===== src/rtl/move_sequencer_pkg.sv =====
// Shared types, move codes and the move-delta helper for the move sequencer.
package move_sequencer_pkg;

    localparam int unsigned FIELD_COL_CNT_WIDTH = 4;
    localparam int unsigned FIELD_ROW_CNT_WIDTH = 5;
    localparam int unsigned BX_W                = FIELD_COL_CNT_WIDTH + 1;
    localparam int unsigned BY_W                = FIELD_ROW_CNT_WIDTH + 1;
    localparam int unsigned MOVE_W              = 3;

    localparam logic [MOVE_W-1:0] MOVE_LEFT   = 3'd1;
    localparam logic [MOVE_W-1:0] MOVE_RIGHT  = 3'd2;
    localparam logic [MOVE_W-1:0] MOVE_DOWN   = 3'd3;
    localparam logic [MOVE_W-1:0] MOVE_ROTATE = 3'd4;
    localparam logic [MOVE_W-1:0] MOVE_APPEAR = 3'd5;

    typedef logic [1:0] seq_state_t;
    localparam seq_state_t ST_IDLE  = 2'd0;
    localparam seq_state_t ST_ISSUE = 2'd1;
    localparam seq_state_t ST_WAIT  = 2'd2;

    typedef struct packed {
        logic signed [1:0] dx;
        logic signed [1:0] dy;
        logic        [1:0] drot;
    } move_delta_t;

    // Position change applied when a move is accepted (APPEAR handled separately).
    function automatic move_delta_t move_delta(input logic [MOVE_W-1:0] code);
        move_delta_t d;
        d = '0;
        case (code)
            MOVE_LEFT:   d.dx   = -2'sd1;
            MOVE_RIGHT:  d.dx   = 2'sd1;
            MOVE_DOWN:   d.dy   = 2'sd1;
            MOVE_ROTATE: d.drot = 2'd1;
            default:     d      = '0;
        endcase
        return d;
    endfunction

endpackage


===== src/rtl/move_sequencer_if.sv =====
// Handshake between the move sequencer (master) and the move checker (slave).
interface move_sequencer_if;
    import move_sequencer_pkg::*;

    logic              check_run;
    logic [MOVE_W-1:0] check_req_move;
    logic              check_done;
    logic              check_can_move;

    modport master (output check_run, output check_req_move,
                    input  check_done, input check_can_move);
    modport slave  (input  check_run, input check_req_move,
                    output check_done, output check_can_move);
endinterface


===== src/rtl/move_sequencer_arbiter.sv =====
// move_req_arbiter: pending request latches, priority select and user handshake.
module move_req_arbiter
    import move_sequencer_pkg::*;
(
    input  logic              clk,
    input  logic              rst,
    input  logic              appear_req_i,
    input  logic              gravity_tick_i,
    input  logic              user_valid_i,
    input  logic [MOVE_W-1:0] user_move_i,
    input  logic              idle_i,
    input  logic              block_active_i,
    input  logic              drop_grav_i,
    output logic              grant_valid_c,
    output logic [MOVE_W-1:0] grant_move_c,
    output logic              user_ready_c
);

    logic appear_pend_q, appear_pend_d;
    logic grav_pend_q, grav_pend_d;
    logic appear_eff, grav_eff, take_appear, take_grav, user_legal;

    // A request pulse is visible in the same cycle so an idle sequencer issues next cycle.
    assign appear_eff = appear_pend_q | appear_req_i;
    assign grav_eff   = grav_pend_q | gravity_tick_i;
    assign user_legal = user_move_i inside {MOVE_LEFT, MOVE_RIGHT, MOVE_DOWN, MOVE_ROTATE};

    // Priority: appear > gravity (only with a live block) > user.
    always_comb begin
        grant_valid_c = 1'b0;
        grant_move_c  = MOVE_LEFT;
        user_ready_c  = 1'b0;
        take_appear   = 1'b0;
        take_grav     = 1'b0;
        if (idle_i) begin
            if (appear_eff) begin
                grant_valid_c = 1'b1;
                grant_move_c  = MOVE_APPEAR;
                take_appear   = 1'b1;
            end else if (grav_eff && block_active_i) begin
                grant_valid_c = 1'b1;
                grant_move_c  = MOVE_DOWN;
                take_grav     = 1'b1;
            end else begin
                user_ready_c = 1'b1;
                // Moves without a falling block (or illegal codes) are consumed and dropped.
                if (user_valid_i && block_active_i && user_legal) begin
                    grant_valid_c = 1'b1;
                    grant_move_c  = user_move_i;
                end
            end
        end
        appear_pend_d = appear_eff & ~take_appear;
        grav_pend_d   = grav_eff & ~take_grav & ~drop_grav_i;
    end

    // Pending flag registers.
    always_ff @(posedge clk) begin
        if (rst) begin
            appear_pend_q <= 1'b0;
            grav_pend_q   <= 1'b0;
        end else begin
            appear_pend_q <= appear_pend_d;
            grav_pend_q   <= grav_pend_d;
        end
    end

endmodule


===== src/rtl/move_sequencer.sv =====
// move_sequencer: owns the falling block position and runs one checker transaction at a time.
module move_sequencer
    import move_sequencer_pkg::*;
#(
    parameter int SPAWN_X      = 4,
    parameter int SPAWN_Y      = 0,
    parameter int DONE_TIMEOUT = 31
) (
    input  logic                   clk,
    input  logic                   rst,
    input  logic                   appear_req,
    input  logic                   gravity_tick,
    input  logic                   user_valid,
    input  logic [MOVE_W-1:0]      user_move,
    output logic                   user_ready,
    move_sequencer_if.master       chk,
    output logic signed [BX_W-1:0] b_x,
    output logic signed [BY_W-1:0] b_y,
    output logic [1:0]             b_rotation,
    output logic                   block_active,
    output logic                   busy,
    output logic                   landed,
    output logic                   game_over,
    output logic                   timeout_err
);

    localparam int unsigned CNT_W = $clog2(DONE_TIMEOUT + 1);

    seq_state_t            state_q, state_d;
    logic [MOVE_W-1:0]     move_q, move_d;
    logic [CNT_W-1:0]      cnt_q, cnt_d;
    logic signed [BX_W-1:0] x_q, x_d, sv_x_q, sv_x_d;
    logic signed [BY_W-1:0] y_q, y_d, sv_y_q, sv_y_d;
    logic [1:0]            rot_q, rot_d, sv_rot_q, sv_rot_d;
    logic                  active_q, active_d;
    logic                  run_q, run_d, busy_q, busy_d;
    logic                  landed_q, landed_d, over_q, over_d, tmo_q, tmo_d;
    logic                  grant_valid_c, drop_grav_c;
    logic [MOVE_W-1:0]     grant_move_c;
    move_delta_t           dlt;

    move_req_arbiter u_arb (
        .clk            (clk),
        .rst            (rst),
        .appear_req_i   (appear_req),
        .gravity_tick_i (gravity_tick),
        .user_valid_i   (user_valid),
        .user_move_i    (user_move),
        .idle_i         (state_q == ST_IDLE),
        .block_active_i (active_q),
        .drop_grav_i    (drop_grav_c),
        .grant_valid_c  (grant_valid_c),
        .grant_move_c   (grant_move_c),
        .user_ready_c   (user_ready)
    );

    // Next-state, position commit/refusal and watchdog.
    always_comb begin
        state_d     = state_q;
        move_d      = move_q;
        cnt_d       = cnt_q;
        x_d         = x_q;
        y_d         = y_q;
        rot_d       = rot_q;
        sv_x_d      = sv_x_q;
        sv_y_d      = sv_y_q;
        sv_rot_d    = sv_rot_q;
        active_d    = active_q;
        tmo_d       = tmo_q;
        run_d       = 1'b0;
        busy_d      = 1'b0;
        landed_d    = 1'b0;
        over_d      = 1'b0;
        drop_grav_c = 1'b0;
        dlt         = move_delta(move_q);
        case (state_q)
            ST_IDLE: begin
                if (grant_valid_c) begin
                    state_d = ST_ISSUE;
                    move_d  = grant_move_c;
                    cnt_d   = '0;
                    run_d   = 1'b1;
                    busy_d  = 1'b1;
                    // Show spawn coordinates to the checker; keep the old ones for a refusal.
                    if (grant_move_c == MOVE_APPEAR) begin
                        sv_x_d   = x_q;
                        sv_y_d   = y_q;
                        sv_rot_d = rot_q;
                        x_d      = BX_W'(SPAWN_X);
                        y_d      = BY_W'(SPAWN_Y);
                        rot_d    = 2'd0;
                    end
                end
            end
            ST_ISSUE: begin
                state_d = ST_WAIT;
                busy_d  = 1'b1;
                cnt_d   = cnt_q + CNT_W'(1);
            end
            ST_WAIT: begin
                busy_d = 1'b1;
                cnt_d  = cnt_q + CNT_W'(1);
                if (chk.check_done || (cnt_q == CNT_W'(DONE_TIMEOUT - 1))) begin
                    state_d = ST_IDLE;
                    busy_d  = 1'b0;
                    if (!chk.check_done) tmo_d = 1'b1;
                    if (chk.check_done && chk.check_can_move) begin
                        if (move_q == MOVE_APPEAR) begin
                            active_d = 1'b1;
                        end else begin
                            x_d   = x_q + BX_W'(dlt.dx);
                            y_d   = y_q + BY_W'(dlt.dy);
                            rot_d = rot_q + dlt.drot;
                        end
                    end else begin
                        if (move_q == MOVE_DOWN) begin
                            landed_d    = 1'b1;
                            active_d    = 1'b0;
                            drop_grav_c = 1'b1;
                        end else if (move_q == MOVE_APPEAR) begin
                            over_d = 1'b1;
                            x_d    = sv_x_q;
                            y_d    = sv_y_q;
                            rot_d  = sv_rot_q;
                        end
                    end
                end
            end
            default: state_d = ST_IDLE;
        endcase
    end

    // State, position and output registers.
    always_ff @(posedge clk) begin
        if (rst) begin
            state_q  <= ST_IDLE;
            move_q   <= MOVE_LEFT;
            cnt_q    <= '0;
            x_q      <= BX_W'(SPAWN_X);
            y_q      <= BY_W'(SPAWN_Y);
            rot_q    <= 2'd0;
            sv_x_q   <= BX_W'(SPAWN_X);
            sv_y_q   <= BY_W'(SPAWN_Y);
            sv_rot_q <= 2'd0;
            active_q <= 1'b0;
            run_q    <= 1'b0;
            busy_q   <= 1'b0;
            landed_q <= 1'b0;
            over_q   <= 1'b0;
            tmo_q    <= 1'b0;
        end else begin
            state_q  <= state_d;
            move_q   <= move_d;
            cnt_q    <= cnt_d;
            x_q      <= x_d;
            y_q      <= y_d;
            rot_q    <= rot_d;
            sv_x_q   <= sv_x_d;
            sv_y_q   <= sv_y_d;
            sv_rot_q <= sv_rot_d;
            active_q <= active_d;
            run_q    <= run_d;
            busy_q   <= busy_d;
            landed_q <= landed_d;
            over_q   <= over_d;
            tmo_q    <= tmo_d;
        end
    end

    assign chk.check_run      = run_q;
    assign chk.check_req_move = move_q;
    assign b_x                = x_q;
    assign b_y                = y_q;
    assign b_rotation         = rot_q;
    assign block_active       = active_q;
    assign busy               = busy_q;
    assign landed             = landed_q;
    assign game_over          = over_q;
    assign timeout_err        = tmo_q;

endmodule


===== src/flat_wrapper.sv =====
// flat-port wrapper written by rule: the top's interface ports become plain ports
module move_sequencer_flat import move_sequencer_pkg::*;
#(
    parameter int SPAWN_X      = 4,
    parameter int SPAWN_Y      = 0,
    parameter int DONE_TIMEOUT = 31
)
  (clk, rst, appear_req, gravity_tick, user_valid, user_move, user_ready, b_x, b_y, b_rotation, block_active, busy, landed, game_over, timeout_err, chk_check_run, chk_check_req_move, chk_check_done, chk_check_can_move);
  move_sequencer_if chk_i ();
  input  logic clk;
  input  logic rst;
  input  logic appear_req;
  input  logic gravity_tick;
  input  logic user_valid;
  input  logic [MOVE_W-1:0] user_move;
  output logic user_ready;
  output logic signed [BX_W-1:0] b_x;
  output logic signed [BY_W-1:0] b_y;
  output logic [1:0] b_rotation;
  output logic block_active;
  output logic busy;
  output logic landed;
  output logic game_over;
  output logic timeout_err;
  output wire logic [$bits(chk_i.check_run)-1:0] chk_check_run;
  output wire logic [$bits(chk_i.check_req_move)-1:0] chk_check_req_move;
  input wire logic [$bits(chk_i.check_done)-1:0] chk_check_done;
  input wire logic [$bits(chk_i.check_can_move)-1:0] chk_check_can_move;
  assign chk_check_run = chk_i.check_run;
  assign chk_check_req_move = chk_i.check_req_move;
  assign chk_i.check_done = chk_check_done;
  assign chk_i.check_can_move = chk_check_can_move;
  move_sequencer #(.SPAWN_X(SPAWN_X), .SPAWN_Y(SPAWN_Y), .DONE_TIMEOUT(DONE_TIMEOUT)) u_core (.clk(clk), .rst(rst), .appear_req(appear_req), .gravity_tick(gravity_tick), .user_valid(user_valid), .user_move(user_move), .user_ready(user_ready), .chk(chk_i), .b_x(b_x), .b_y(b_y), .b_rotation(b_rotation), .block_active(block_active), .busy(busy), .landed(landed), .game_over(game_over), .timeout_err(timeout_err));
endmodule

===== config.mk =====
export PLATFORM = ihp-sg13g2
export DESIGN_NAME = move_sequencer_flat
export DESIGN_NICKNAME = d
export VERILOG_FILES = /design/src/rtl/move_sequencer_pkg.sv /design/src/rtl/move_sequencer_if.sv /design/src/rtl/move_sequencer_arbiter.sv /design/src/rtl/move_sequencer.sv /design/src/flat_wrapper.sv
export SDC_FILE = /design/constraint.sdc
export NUM_CORES = 1
export LEC_CHECK = 0
export ABC_AREA = 1
export BUFFER_PORTS_ARGS = -buffer_cell sg13g2_buf_2
export CAP_MARGIN = 20
export CORE_MARGIN = 22
export CORE_UTILIZATION = 58
export DETAILED_ROUTE_END_ITERATION = 8
export PLACE_DENSITY = 0.82
export SYNTH_ARGS = -nofsm -noshare
export SYNTH_HDL_FRONTEND = slang
export SYNTH_HIERARCHICAL = 1
export SYNTH_SLANG_ARGS = --single-unit

===== constraint.sdc =====
create_clock -name clk -period 1.8 [get_ports clk]
set_clock_uncertainty 0.05 [all_clocks]
set_input_delay 0.27 -clock clk [delete_from_list [all_inputs] [get_ports clk]]
set_output_delay 0.27 -clock clk [all_outputs]
set_load 0.02 [all_outputs]

# Word level (Yosys, flattened, before mapping)
# Index checks and enable logic that the tools add are counted.
[word_totals]
reg_bits = 44
latch_bits = 0
ram_bits = 0
mem_bits_ro = 0
inputBits = 10
mem_count = 0
[op_classes]
add_sub_neg = 4
mul = 0
div_mod_pow = 0
n_lt_le_gt_ge = 0
eq_ne = 20
shift = 0
muxes = 59
bitwise_logic = 12
n_reduce_logical = 20
[op_table]
columns = ["cell", "n"]
rows = [
  ["$mux 6", 7],
  ["$mux 5", 8],
  ["$mux 1", 24],
  ["$pmux 5 s2", 2],
  ["$mux 2", 9],
  ["$eq 3x2->1 const B", 4],
  ["$eq 3x3->1 const B", 4],
  ["$mux 3", 4],
  ["$pmux 6 s2", 1],
  ["$pmux 2 s2", 2],
  ["$not 1->1", 7],
  ["$reduce_and 7->1", 1],
  ["$add 6x2->6", 1],
  ["$eq 3x1->1 const B", 2],
  ["$ne 2x1->1 const B", 3],
  ["$pmux 2 s3", 1],
  ["$reduce_and 2->1", 3],
  ["$reduce_and 3->1", 2],
  ["$reduce_bool 2->1", 3],
  ["$add 5x1->5 const B", 1],
  ["$add 5x2->5", 1],
  ["$eq 5x5->1 const B", 1],
  ["$reduce_or 5->1", 1],
  ["$logic_and 1x1->1", 4],
  ["other kinds (15)", 19],
]

# Logic depth before layout (Yosys ltp)
# Gate-level depths: netlist of the first run.
[depth]
depth_word = 11
depth_mapped = 16
ltp_nobuf = 16

# Cells and area by module
# Netlist of the first run, hierarchy kept.
[by_module_without_submodules]
columns = ["mod", "n_inst", "cells_per_inst", "area_each_um2", "seq_area_each_um2"]
rows = [
  ["move_sequencer", 1, 290, 4104.2, 2057.5],
  ["move_req_arbiter", 1, 31, 348.4, 98.0],
]

# Least setup slack after synthesis of the first run
# Ideal clock, no wire load.
[synth_path]
path_kind = "input to register"
startpoint = "input port gravity_tick"
endpoint = "register u_core.x_q[4], in the netlist u_core/b_x[4]"
arrival_time_ns = 1.314
required_ns = 1.624
setup_slack_ns = 0.309
path_stages = 15
n_path_buf = 0
path_cell_list = "inv_1 -> nand2_2 -> nand2_2 -> nand4_1 -> a21oi_1 -> nand2_1 -> nor2_1 -> nor2_1 -> a21oi_2 -> nand2_2 -> nor2_2 -> inv_2 -> a21oi_1 -> nand2_1 -> a21oi_1"
[synth_between]
elab_chain_len = 8
word_cells_on_any_way = 12
cone_classes = "eq/ne: 3; mux: 6; bitwise: 1; reduce/logical: 2"
[synth_rtl]
columns = ["item", "line_no", "text"]
rows = [
  ["from (decl)", "flat_wrapper.sv:13", "input logic gravity_tick;"],
  ["$or 1x1->1", "move_sequencer_arbiter.sv:25", "assign grav_eff = grav_pend_q | gravity_tick_i;"],
  ["$logic_and 1x1->1", "move_sequencer_arbiter.sv:40", "end else if (grav_eff && block_active_i) begin"],
  ["$mux 3", "move_sequencer_arbiter.sv:40", ""],
  ["$mux 3", "move_sequencer_arbiter.sv:36", "if (appear_eff) begin"],
  ["$mux 3", "move_sequencer_arbiter.sv:35", "if (idle_i) begin"],
  ["named net u_core.grant_move_c[2]", "move_sequencer.sv:39", "logic [MOVE_W-1:0] grant_move_c;"],
  ["$eq 3x3->1", "move_sequencer.sv:85", "if (grant_move_c == MOVE_APPEAR) begin"],
  ["$ne 2x1->1 (no source line)", "--", ""],
  ["$reduce_and 7->1 (no source line)", "--", ""],
  ["to (signal assigned)", "move_sequencer.sv:139", "x_q <= BX_W'(SPAWN_X);"],
  ["to (decl)", "move_sequencer.sv:32", "logic signed [BX_W-1:0] x_q, x_d, sv_x_q, sv_x_d;"],
]
# The timed path passes the listed nets, and every way through them passes these cells.
# A chain may end at the register's enable or synchronous reset.

# Final worst setup path of the first run
[layout_path]
startpoint = "register u_core.state_q[0]"
endpoint = "register u_core.rot_q[1], in the netlist u_core/b_rotation[1]"
[layout_between]
elab_chain_len = 5
word_cells_on_any_way = 14
cone_classes = "eq/ne: 8; mux: 3; reduce/logical: 3"
[layout_rtl]
columns = ["item", "line_no", "text"]
rows = [
  ["from (decl)", "move_sequencer.sv:29", "seq_state_t state_q, state_d;"],
  ["from (signal assigned)", "move_sequencer.sv:152", "state_q <= state_d;"],
  ["$logic_not 2->1", "move_sequencer.sv:49", ".idle_i (state_q == ST_IDLE),"],
  ["$mux 3", "move_sequencer_arbiter.sv:35", ""],
  ["named net u_core.grant_move_c[0]", "move_sequencer.sv:39", ""],
  ["$eq 3x3->1", "move_sequencer.sv:85", ""],
  ["$ne 2x1->1 (no source line)", "--", ""],
  ["$reduce_and 7->1 (no source line)", "--", ""],
  ["to (signal assigned)", "move_sequencer.sv:157", "rot_q <= rot_d;"],
  ["to (decl)", "move_sequencer.sv:34", "logic [1:0] rot_q, rot_d, sv_rot_q, sv_rot_d;"],
]
# The timed path passes the listed nets, and every way through them passes these cells.

==> metrics.md, run 1 <==
| Metric | Value |
|---|---|
| Combinational power share | `between 10 and 15%` |
| Diode count | `0` |
| Port Buf Inserts | `32` |
| Worst Path Required | `1.84 ns` |
| Crit Path Max Fanout | `8` |
| Final ANT Viol Nets | `0` |
| Max-fanout violation count | `0` |
| Post-synthesis sequential area ratio | `48.4%` |
| Global routing usage on Metal4 | `0%` |
| DR iter-0 viols | `118` |
| Switching share of power | `21.4%` |
| Num CTS Buffers | `9` |
| Area occupied by multi-input gates | `just under 2000 µm²` |
| Psw | `0.462 mW` |
| Flop and latch count out of synthesis | `44` |
| Int Pwr | `1.70 mW` |
| Final setup fails | `0` |
| Clock power frac | `between 10% and 20%` |
| Drc violations | `0` |
| Metal2 global-route usage | `18.0%` |
| Rel. slew slack | `88.1%` |
| Yosys top cell area share | `~48%` |
| Vias per Instance | `5.44` |
| CTS Hold Bufs | `0` |
| Cell row count | `22` |
| Pleak | `144 nW` |
| Via count | `2265` |
| RSZ-0062 raised after global routing | `false` |
| Number of global-route vias before repair | `about 2200` |
| Maximum vdd drop | `3.60 mV` |
| Metal3 usage | `roughly a tenth` |
| Largest net degree at the start of global routing | `9` |
| Layout area overhead | `18.2%` |
| CTS Root Cell | `buf_4` |
| Hold Fails Final Rpt | `0` |
| Slew @ Worst Pin | `0.298 ns` |
| Layer with the highest usage | `Metal2` |
| # IOs | `33` |
| Initial antenna violation count | `0` |
| # clock sinks | `44` |
| Fmax | `612 MHz` |
| Placed cell count | `401` |
| Final std cells w/o fill | `416` |
| CP endpoint kind | `register` |
| Drt pass-1 iters | `5` |
| Initial Util | `61.3%` |
| Die Width | `132 µm` |
| Slew Viols, Final | `0` |
| Die span in y | `between 100 and 150 µm` |
| Post-DP HPWL | `6.33 mm` |
| Pwr/cell area | `410 nW/µm²` |
| Nets | `424` |
| Status | `finished, final reports clean` |
| Max cap viols | `0` |
| Cell taking the most area after synthesis | `dfrbpq_1` |
| # H-tree levels | `3` |
| Startpoint types | `register` |
| FF/Latch Area | `2160 µm²` |
| Core footprint | `7260 µm²` |
| Total GRT Usage | `6.61%` |
| Yosys warns | `5` |
| Tightest Hold Check Type | `in2reg` |
| Final period utilization | `90.7%` |
| Layout cell share with drive strength beyond 1 | `between 15 and 20%` |
| Crit Path Category | `reg2reg` |
| Die area | `17300 µm²` |
| Remaining Overflow, GRT | `0` |
| Post-synthesis cell type count | `25` |
| Seq pwr share | `66.0%` |
| WL per Instance | `19.4 µm` |
| Fill count | `370` |
| Synth Cell Area | `4450 µm²` |
| Synth area leaders | `dfrbpq_1 (48%), a21oi_1 (11%), nand2_1 (8.1%), o21ai_1 (5.9%), inv_1 (5.1%)` |
| CP arrival | `1.67 ns` |
| Final setup TNS | `0 ns` |
| Syn_area_per_cell | `13.9 µm²` |
| Fin crit period | `1.63 ns` |
| Clock slew seen by the registers of the worst setup and hold paths | `approximately 0.050 ns` |
| Clk Latency, worst-skew pair | `roughly 0.23 ns` |
| Global-route wire length before repair | `13.3 mm` |
| CTS tree | `done` |
| Final wirelength | `between 8 and 9 mm` |
| Post-Syn Instances | `321` |
| RePlAce Congestion | `0.497` |
| Longest Clk Path Bufs | `2` |
| N_taps | `0` |
synthesized netlist by cell type:
| cell type | count |
|---|---|
| dfrbpq_1 | 44 |
| nor2_1 | 19 |
| or2_1 | 1 |
| nand3b_1 | 2 |
| nand2_1 | 50 |
| nor4_1 | 1 |
| buf_1 | 9 |
| nor3_2 | 2 |
| nor3_1 | 9 |
| o21ai_1 | 29 |
| nand2_2 | 5 |
| nand3_1 | 22 |
| inv_2 | 4 |
| tiehi | 2 |
| nand4_1 | 1 |
| and2_1 | 1 |
| a21oi_1 | 53 |
| inv_4 | 2 |
| inv_1 | 42 |
| xnor2_1 | 5 |
| nand2b_1 | 7 |
| a21oi_2 | 1 |
| nor2b_1 | 2 |
| nor2_2 | 6 |
| nor2b_2 | 2 |
state kept, by name, summed over array words and instances, names as in the netlist, 2 cells and up:
register / flops
u_core/sv_y_q: 6
u_core/b_y: 6
u_core/cnt_q: 5
u_core/b_x: 5
u_core/sv_x_q: 5
u_core/b_rotation: 2
u_core/state_q: 2
u_core/chk.check_req_move: 3
u_core/sv_rot_q: 2
cell families after synthesis:
| family | after synthesis | share of synthesized area (%) |
|---|---|---|
| AND/OR/NAND/NOR | 130 | 24.9 |
| flip-flops | 44 | 48.4 |
| XOR/XNOR | 5 | 1.63 |
| AO/OA/AOI/OAI | 83 | 17.0 |
| other | 2 | 0.326 |
| buffers and inverters | 57 | 7.74 |
per-stage QoR:
step	worst slack, ns	power, mW	hold WS [ns]	util (%)	instance area [µm²]
final	0.167	2.16	0.159	72.5	5260
after global routing	0.0408	2.25	0.144	72.5	5260
after CTS	0.145	2.17	0.152	72.2	5250
after detailed placement	0.0538	1.76	0.234	70.1	5090
after global placement	0.129	1.75	0.227	70.1	5090
after floorplan	0.309	1.66	0.213	-	4760
timing repair:
action,CTS,global route
setup endpoints to repair,0,2
gates resized for setup,0,1
setup buffers,0,2
power groups by stage:
stage,combinational (mW),clock [mW],sequential [mW]
after CTS,0.318,0.421,1.43
after detailed placement,0.317,0,1.44
after floorplan,0.216,0,1.45
after global placement,0.304,0,1.44
final,0.322,0.411,1.43
after global routing,0.362,0.456,1.43
layer usage:
| layer | part of all wire [%] | routed length, µm |
|---|---|---|
| Metal4 | 3.2 | 256 |
| Metal2 | 56 | 4540 |
| Metal5 | 0.15 | 12 |
| Metal3 | 40 | 3260 |
cell type report:
type / count / area share [%]
clock buffers: 9 / 2.48
clock inverters: 4 / 0.414
inverters: 48 / 5.31
multi-input cells: 218 / 36.8
flip-flops and latches: 44 / 41.0
tie cells: 44 / 6.07
repair buffers: 49 / 7.96
cells in the final DEF, fill, tap and decap left out, drive strengths merged:
cell    synthesis  final
nand2          55     55
nor2b           4      4
nor4            1      1
buf             9     58
a21oi          54     54
nand2b          7      7
o21ai          29     29
nand4           1      1
nand3          22     22
dfrbpq         44     44
inv            48     52
or2             1      1
nor3           11     11
xnor2           5      5
and2            1      1
nand3b          2      2
nor2           25     25
tiehi           2     44
worst max-delay path, stage by stage (launching register included):
cell,delay (ns)
dfrbpq_1,0.21
nor2_2,0.14
nand2_2,0.11
nor3_2,0.10
nand2b_1,0.10
nand2_1,0.05
nor2_1,0.06
nor2_1,0.09
a21oi_2,0.05
nand2_2,0.05
buf_1,0.17
buf_2,0.17
a21oi_1,0.05
nor3_1,0.11
worst paths after layout:
kind / start / to / slack [ns] / depth (start not counted)
max: u_core/state_q[0] / u_core/b_rotation[1] / 0.17 / 13
max reg2reg: u_core/state_q[0] / u_core/b_rotation[1] / 0.17 / 13
min: rst / u_core/block_active / 0.16 / 2
min reg2reg: u_core/sv_y_q[2] / u_core/sv_y_q[2] / 0.24 / 2
Note: power is estimated with default switching activity, not from simulation.
==> run 2: changes to the inputs <==
- CELL_PAD_IN_SITES_DETAIL_PLACEMENT: not set -> 1
- CELL_PAD_IN_SITES_GLOBAL_PLACEMENT: not set -> 1
- CORE_UTILIZATION: 58 -> 45
- PLACE_DENSITY: 0.82 -> not set
- PLACE_DENSITY_LB_ADDON: not set -> 0.1
==> metrics.md, run 2 (synthesized netlist as in run 1, its figures left out) <==
| Metric | Value |
|---|---|
| Num CTS Buffers | `9 (unchanged)` |
| Rel. slew slack | `89.0% (+0.88 points)` |
| Global-route wire length before repair | `14.6 mm (+9.4%)` |
| Largest net degree at the start of global routing | `9 (unchanged)` |
| Setup crit start | `u_core/block_active` |
| Startpoint types | `register` |
| Pwr/cell area | `412 nW/µm² (+0.41%)` |
| Layout cell share with drive strength beyond 1 | `15.4% (-0.43 points)` |
| # H-tree levels | `3 (unchanged)` |
| Max-fanout violation count | `0 (unchanged)` |
| Final ANT Viol Nets | `0 (unchanged)` |
| Die Width | `143 µm (+9.0%)` |
| Core footprint | `9770 µm² (+34%)` |
| Drc violations | `0 (unchanged)` |
| RSZ-0062 raised after global routing | `false` |
| Clock slew seen by the registers of the worst setup and hold paths | `0.05 ns (about the same)` |
| Max cap viols | `0 (unchanged)` |
| CTS Hold Bufs | `0 (unchanged)` |
| Die span in y | `143 µm (+9.0%)` |
| Initial antenna violation count | `0 (unchanged)` |
| Combinational power share | `15.2% (+0.3 points)` |
| Cell Area, Placed | `5120 µm² (+0.53%)` |
| Longest Clk Path Bufs | `2 (unchanged)` |
| Slew Viols, Final | `0 (unchanged)` |
| Status | `finished, final reports clean` |
| Switching share of power | `22.1% (+0.67 points)` |
| Final period utilization | `90.6% (-0.11 points)` |
| Post-cts sizing count | `0 (unchanged)` |
| Int Pwr | `1.70 mW (+0.30%)` |
| CP arrival | `1.68 ns (about the same)` |
| Placed cell count | `404 (+0.75%)` |
| Tightest Hold Check Type | `in2reg` |
| Post-DP HPWL | `7.07 mm (+12%)` |
| Metal2 wire length | `5.20 mm (+15%)` |
| Fill count | `736 (+99%)` |
| Clk Latency, worst-skew pair | `0.23 ns (about the same)` |
| Reg2Reg Depth | `14 (+1)` |
| Total GRT Usage | `6.41% (-0.20 points)` |
| Hold Fails Final Rpt | `0 (unchanged)` |
| Setup WS pre-CTS | `0.0808 ns (+0.0270 ns)` |
| Clock power frac | `19.5% (+0.5 points)` |
| Drt pass-1 iters | `4 (-1)` |
| Seq pwr share | `65.3% (-0.7 points)` |
| Die area | `20600 µm² (+19%)` |
| CP endpoint | `u_core/b_rotation[1]` |
| PnR worst setup slack | `0.169 ns (+0.00198 ns)` |
| Crit Path Category | `reg2reg` |
| Final std cells w/o fill | `421 (+1.2%)` |
| # clock sinks | `44 (unchanged)` |
| Cell row count | `26 (+18%)` |
| Fmax | `613 MHz (+0.12%)` |
| # IOs | `33 (unchanged)` |
| CTS Root Cell | `buf_4` |
| Reg2reg start | `u_core/block_active` |
| Most common cell after layout, fill and taps aside | `a21oi_1` |
| CP endpoint kind | `register` |
| N_taps | `0 (unchanged)` |
| Worst Path Required | `1.85 ns (about the same)` |
| CTS tree | `done` |
| Maximum vdd drop | `4.08 mV (+13%)` |
| RePlAce Congestion | `0.469 (-5.8%)` |
| Routed Metal4 length | `67 µm (-74%)` |
| WL per Instance | `21.4 µm (+11%)` |
| Initial Util | `45.6% (-16 points)` |
| Setup Fix Bufs, Post-CTS | `0 (unchanged)` |
| Flop2flop setup slack | `0.17 ns (about the same)` |
| Fin crit period | `1.63 ns (-0.00198 ns)` |
| Final setup fails | `0 (unchanged)` |
| Final setup TNS | `0 ns (unchanged)` |
| Psw | `0.482 mW (+4.4%)` |
| DR iter-0 viols | `117 (-0.85%)` |
| Diode count | `0 (unchanged)` |
| Worst Hold Depth | `2 (unchanged)` |
| Finished Core Util | `54.3% (-18 points)` |
| Worst hold margin | `0.163 ns (+0.00371 ns)` |
| Pleak | `249 nW (+72%)` |
| Via count | `2220 (-2.0%)` |
| Number of global-route vias before repair | `2363 (+5.9%)` |
| Vias per Instance | `5.27 (-3.2%)` |
| Final instance area | `5300 µm² (+0.76%)` |
| Overall power after layout | `2.18 mW (+1.2%)` |
| Layout area overhead | `19.1%` |
| Final wirelength | `9.03 mm (+12%)` |
| Slew @ Worst Pin | `0.276 ns (-0.0221 ns)` |
| DR WL Metal3 | `3.75 mm (+15%)` |
| Nets | `429 (+1.2%)` |
| RR Endpoint | `u_core/b_rotation[1]` |
| Crit Path Max Fanout | `7 (-1)` |
| Remaining Overflow, GRT | `0 (unchanged)` |
| Port Buf Inserts | `32 (unchanged)` |
| Most frequent cells in the layout | `a21oi_1 (53), nand2_1 (50), inv_1 (46), dfrbpq_1 (44), tiehi (44)` |
run 2: changes by cell type in the layout (fill, tap and decap cells not counted):
cell,delta
buf_1,+6
buf_2,-2
buf_4,+1
run 2: area by class of cell:
class                   instances  area, µm²  area share [%]
flip-flops and latches         44       2160            40.6
multi-input cells             218       1940            36.5
repair buffers                 54        459            8.66
tie cells                      44        319            6.02
inverters                      48        279            5.27
clock buffers                   9        131            2.46
clock inverters                 4       21.8           0.411
run 2: worst min-delay path by stage:
stage / from / to / slack [ns]
final: rst / u_core/u_arb/appear_pend_q / 0.16
after global routing: rst / u_core/u_arb/appear_pend_q / 0.15
after CTS: rst / u_core/u_arb/appear_pend_q / 0.16
after detailed placement: u_core/sv_y_q[2] / u_core/sv_y_q[2] / 0.24
after global placement: u_core/timeout_err / u_core/timeout_err / 0.23
after floorplan: u_core/cnt_q[4] / u_core/cnt_q[4] / 0.21
run 2: per-layer routing:
layer / vias up / share of wire, % / track usage, %
Metal1: 1235 / - / -
Metal2: 962 / 58 / 16.9
Metal3: 20 / 42 / 9.67
Metal4: 3 / 0.74 / 0
Metal5: - / 0.13 / 0
run 2: worst max-delay path: stages (launching register included):
cell	delay, ns
dfrbpq_1	0.23
nand2_1	0.07
inv_1	0.05
nand3_1	0.14
a21oi_1	0.13
inv_1	0.06
nor2_2	0.13
inv_4	0.07
nand2_1	0.05
nand2_2	0.06
buf_1	0.13
buf_1	0.14
inv_1	0.05
a21oi_1	0.06
nor3_1	0.09
run 2: power groups by stage:
stage,clock (mW),sequential (mW),combinational [mW]
after floorplan,0,1.45,0.216
after global placement,0,1.44,0.316
after detailed placement,0,1.45,0.326
after CTS,0.441,1.43,0.328
after global routing,0.471,1.43,0.379
final,0.426,1.43,0.332
==> run 3: changes to the inputs <==
- CORE_ASPECT_RATIO: not set -> 0.75
==> metrics.md, run 3 (synthesized netlist as in run 1, its figures left out) <==
| Metric | Value |
|---|---|
| Status | `finished, final reports clean` |
| Longest Clk Path Bufs | `2 (unchanged)` |
| Worst Path Required | `1.85 ns (about the same)` |
| Most frequent cells in the layout | `a21oi_1 (53), nand2_1 (50), inv_1 (46), dfrbpq_1 (44), tiehi (44)` |
| Core footprint | `9540 µm² (-2.3%)` |
| N_taps | `0 (unchanged)` |
| Clk Latency, worst-skew pair | `0.23 ns (about the same)` |
| Layout area overhead | `18.4%` |
| Max cap viols | `0 (unchanged)` |
| Clock slew seen by the registers of the worst setup and hold paths | `0.05 ns (about the same)` |
| # IOs | `33 (unchanged)` |
| Cell row count | `22 (-15%)` |
| # H-tree levels | `3 (unchanged)` |
| RePlAce Congestion | `0.491 (+4.8%)` |
| Final wirelength | `8.97 mm (-0.68%)` |
| Crit Path Category | `reg2reg` |
| Most common cell after layout, fill and taps aside | `a21oi_1` |
| CTS Root Cell | `buf_4` |
| Hold Fails Final Rpt | `0 (unchanged)` |
| Reg2reg start | `u_core/block_active` |
| CTS tree | `done` |
| Hold Path Origin | `rst` |
| Pleak | `237 nW (-4.8%)` |
| Num CTS Buffers | `9 (unchanged)` |
| Largest net degree at the start of global routing | `9 (unchanged)` |
| Final ANT Viol Nets | `0 (unchanged)` |
| Drc violations | `0 (unchanged)` |
| Rel. slew slack | `87.6% (-1.4 points)` |
| DR iter-0 viols | `62 (-47%)` |
| Slew @ Worst Pin | `0.311 ns (+0.0343 ns)` |
| Pwr/cell area | `412 nW/µm² (about the same)` |
| RR Endpoint | `u_core/b_y[2]` |
| Worst hold margin | `0.188 ns (+0.0256 ns)` |
| Port Buf Inserts | `32 (unchanged)` |
| Fin crit period | `1.61 ns (-0.0208 ns)` |
| Final period utilization | `89.5% (-1.2 points)` |
| Tightest Hold Check Type | `in2reg` |
| Die area | `20700 µm² (+0.44%)` |
| Nets | `425 (-0.93%)` |
| RSZ-0062 raised after global routing | `false` |
| Number of global-route vias before repair | `2444 (+3.4%)` |
| Reg2Reg Depth | `13 (-1)` |
| # clock sinks | `44 (unchanged)` |
| Max-fanout violation count | `0 (unchanged)` |
| Initial antenna violation count | `0 (unchanged)` |
| Global-route wire length before repair | `14.6 mm (+0.54%)` |
| Final std cells w/o fill | `417 (-0.95%)` |
| Final setup fails | `0 (unchanged)` |
| CP endpoint kind | `register` |
| CP arrival | `1.66 ns (-0.02 ns)` |
| Crit Path Max Fanout | `7 (unchanged)` |
| Diode count | `0 (unchanged)` |
| Total GRT Usage | `6.13% (-0.29 points)` |
| Via count | `2185 (-1.6%)` |
| Initial Util | `46.7% (+1.1 points)` |
| Die span in y | `130 µm (-9.3%)` |
| Vias per Instance | `5.24 (-0.63%)` |
| CTS Hold Bufs | `0 (unchanged)` |
| Flop2flop setup slack | `0.19 ns (+0.02 ns)` |
| Placed cell count | `404 (unchanged)` |
| Final setup TNS | `0 ns (unchanged)` |
| Hold endpoint | `u_core/u_arb/grav_pend_q` |
| Post-DP HPWL | `7.17 mm (+1.3%)` |
| Layout cell share with drive strength beyond 1 | `15.8% (+0.39 points)` |
| Worst Hold Depth | `2 (unchanged)` |
| Die Width | `159 µm (+11%)` |
| Fmax | `621 MHz (+1.3%)` |
| WL per Instance | `21.5 µm (+0.28%)` |
| Slew Viols, Final | `0 (unchanged)` |
| Maximum vdd drop | `5.24 mV (+28%)` |
| Remaining Overflow, GRT | `0 (unchanged)` |
| Drt pass-1 iters | `4 (unchanged)` |
| Startpoint types | `register` |
-- run 3: cell types whose count changed in the layout (fill, tap and decap cells not counted) --
| cell | before | now |
|---|---|---|
| buf_4 | 10 | 9 |
| buf_1 | 20 | 15 |
| buf_2 | 33 | 35 |
-- run 3: worst max-delay path by stage --
stage	start	endpoint	slack (ns)	cells past startpoint
6_report	u_core/block_active	u_core/b_y[2]	0.19	13
5_1_grt	u_core/block_active	u_core/b_x[0]	0.01	13
4_1_cts	u_core/block_active	u_core/b_y[2]	0.13	13
3_5_place_dp	gravity_tick	u_core/b_y[2]	0.07	15
3_3_place_gp	gravity_tick	u_core/b_y[2]	0.1	15
2_1_floorplan	gravity_tick	u_core/b_x[4]	0.31	15
-- run 3: cell type report --
| cell class | count | area (µm²) |
|---|---|---|
| inverters | 48 | 279 |
| multi-input cells | 218 | 1940 |
| tie cells | 44 | 319 |
| repair buffers | 50 | 426 |
| flip-flops and latches | 44 | 2160 |
| fillers | 716 | 4270 |
| clock inverters | 4 | 21.8 |
| clock buffers | 9 | 131 |
-- run 3: stage by stage --
step                      utilization [%]  power [mW]  area, µm²  setup slack, ns
after global routing                 55.2        2.27       5270           0.0117
after CTS                            55.2        2.19       5270            0.125
after detailed placement             53.6        1.77       5120           0.0658
after floorplan                         -        1.66       4760            0.309
final                                55.2        2.17       5270            0.189
after global placement               53.6        1.76       5120           0.0952
-- run 3: metal layers --
metal	vias to the layer above	routed length (µm)	track usage [%]
Metal1	1224	-	-
Metal2	948	4870	14.7
Metal3	13	4030	10.3
Metal4	0	62	0
Metal5	-	0	0
-- run 3: where the power goes --
group	total, mW	switching (mW)	internal [mW]
Sequential	1.43	0.0302	1.40
Combinational	0.328	0.218	0.110
Clock	0.417	0.226	0.191
-- run 3: critical path: stages (launching register included) --
cell and delay (ns):
dfrbpq_1 0.22, nand2_1 0.07, inv_1 0.05, nand3_1 0.14, a21oi_1 0.13, inv_1 0.06
nor2_2 0.14, inv_4 0.07, nand2_1 0.06, nand2_2 0.10, nor2_2 0.10, buf_2 0.12
nand3_1 0.08, a21oi_1 0.08
-- run 3: repair_timing --
action                                  in CTS  in global routing
gates resized for setup                      0                  1
setup buffers                                0                  0
endpoints found under the setup margin       0                  2
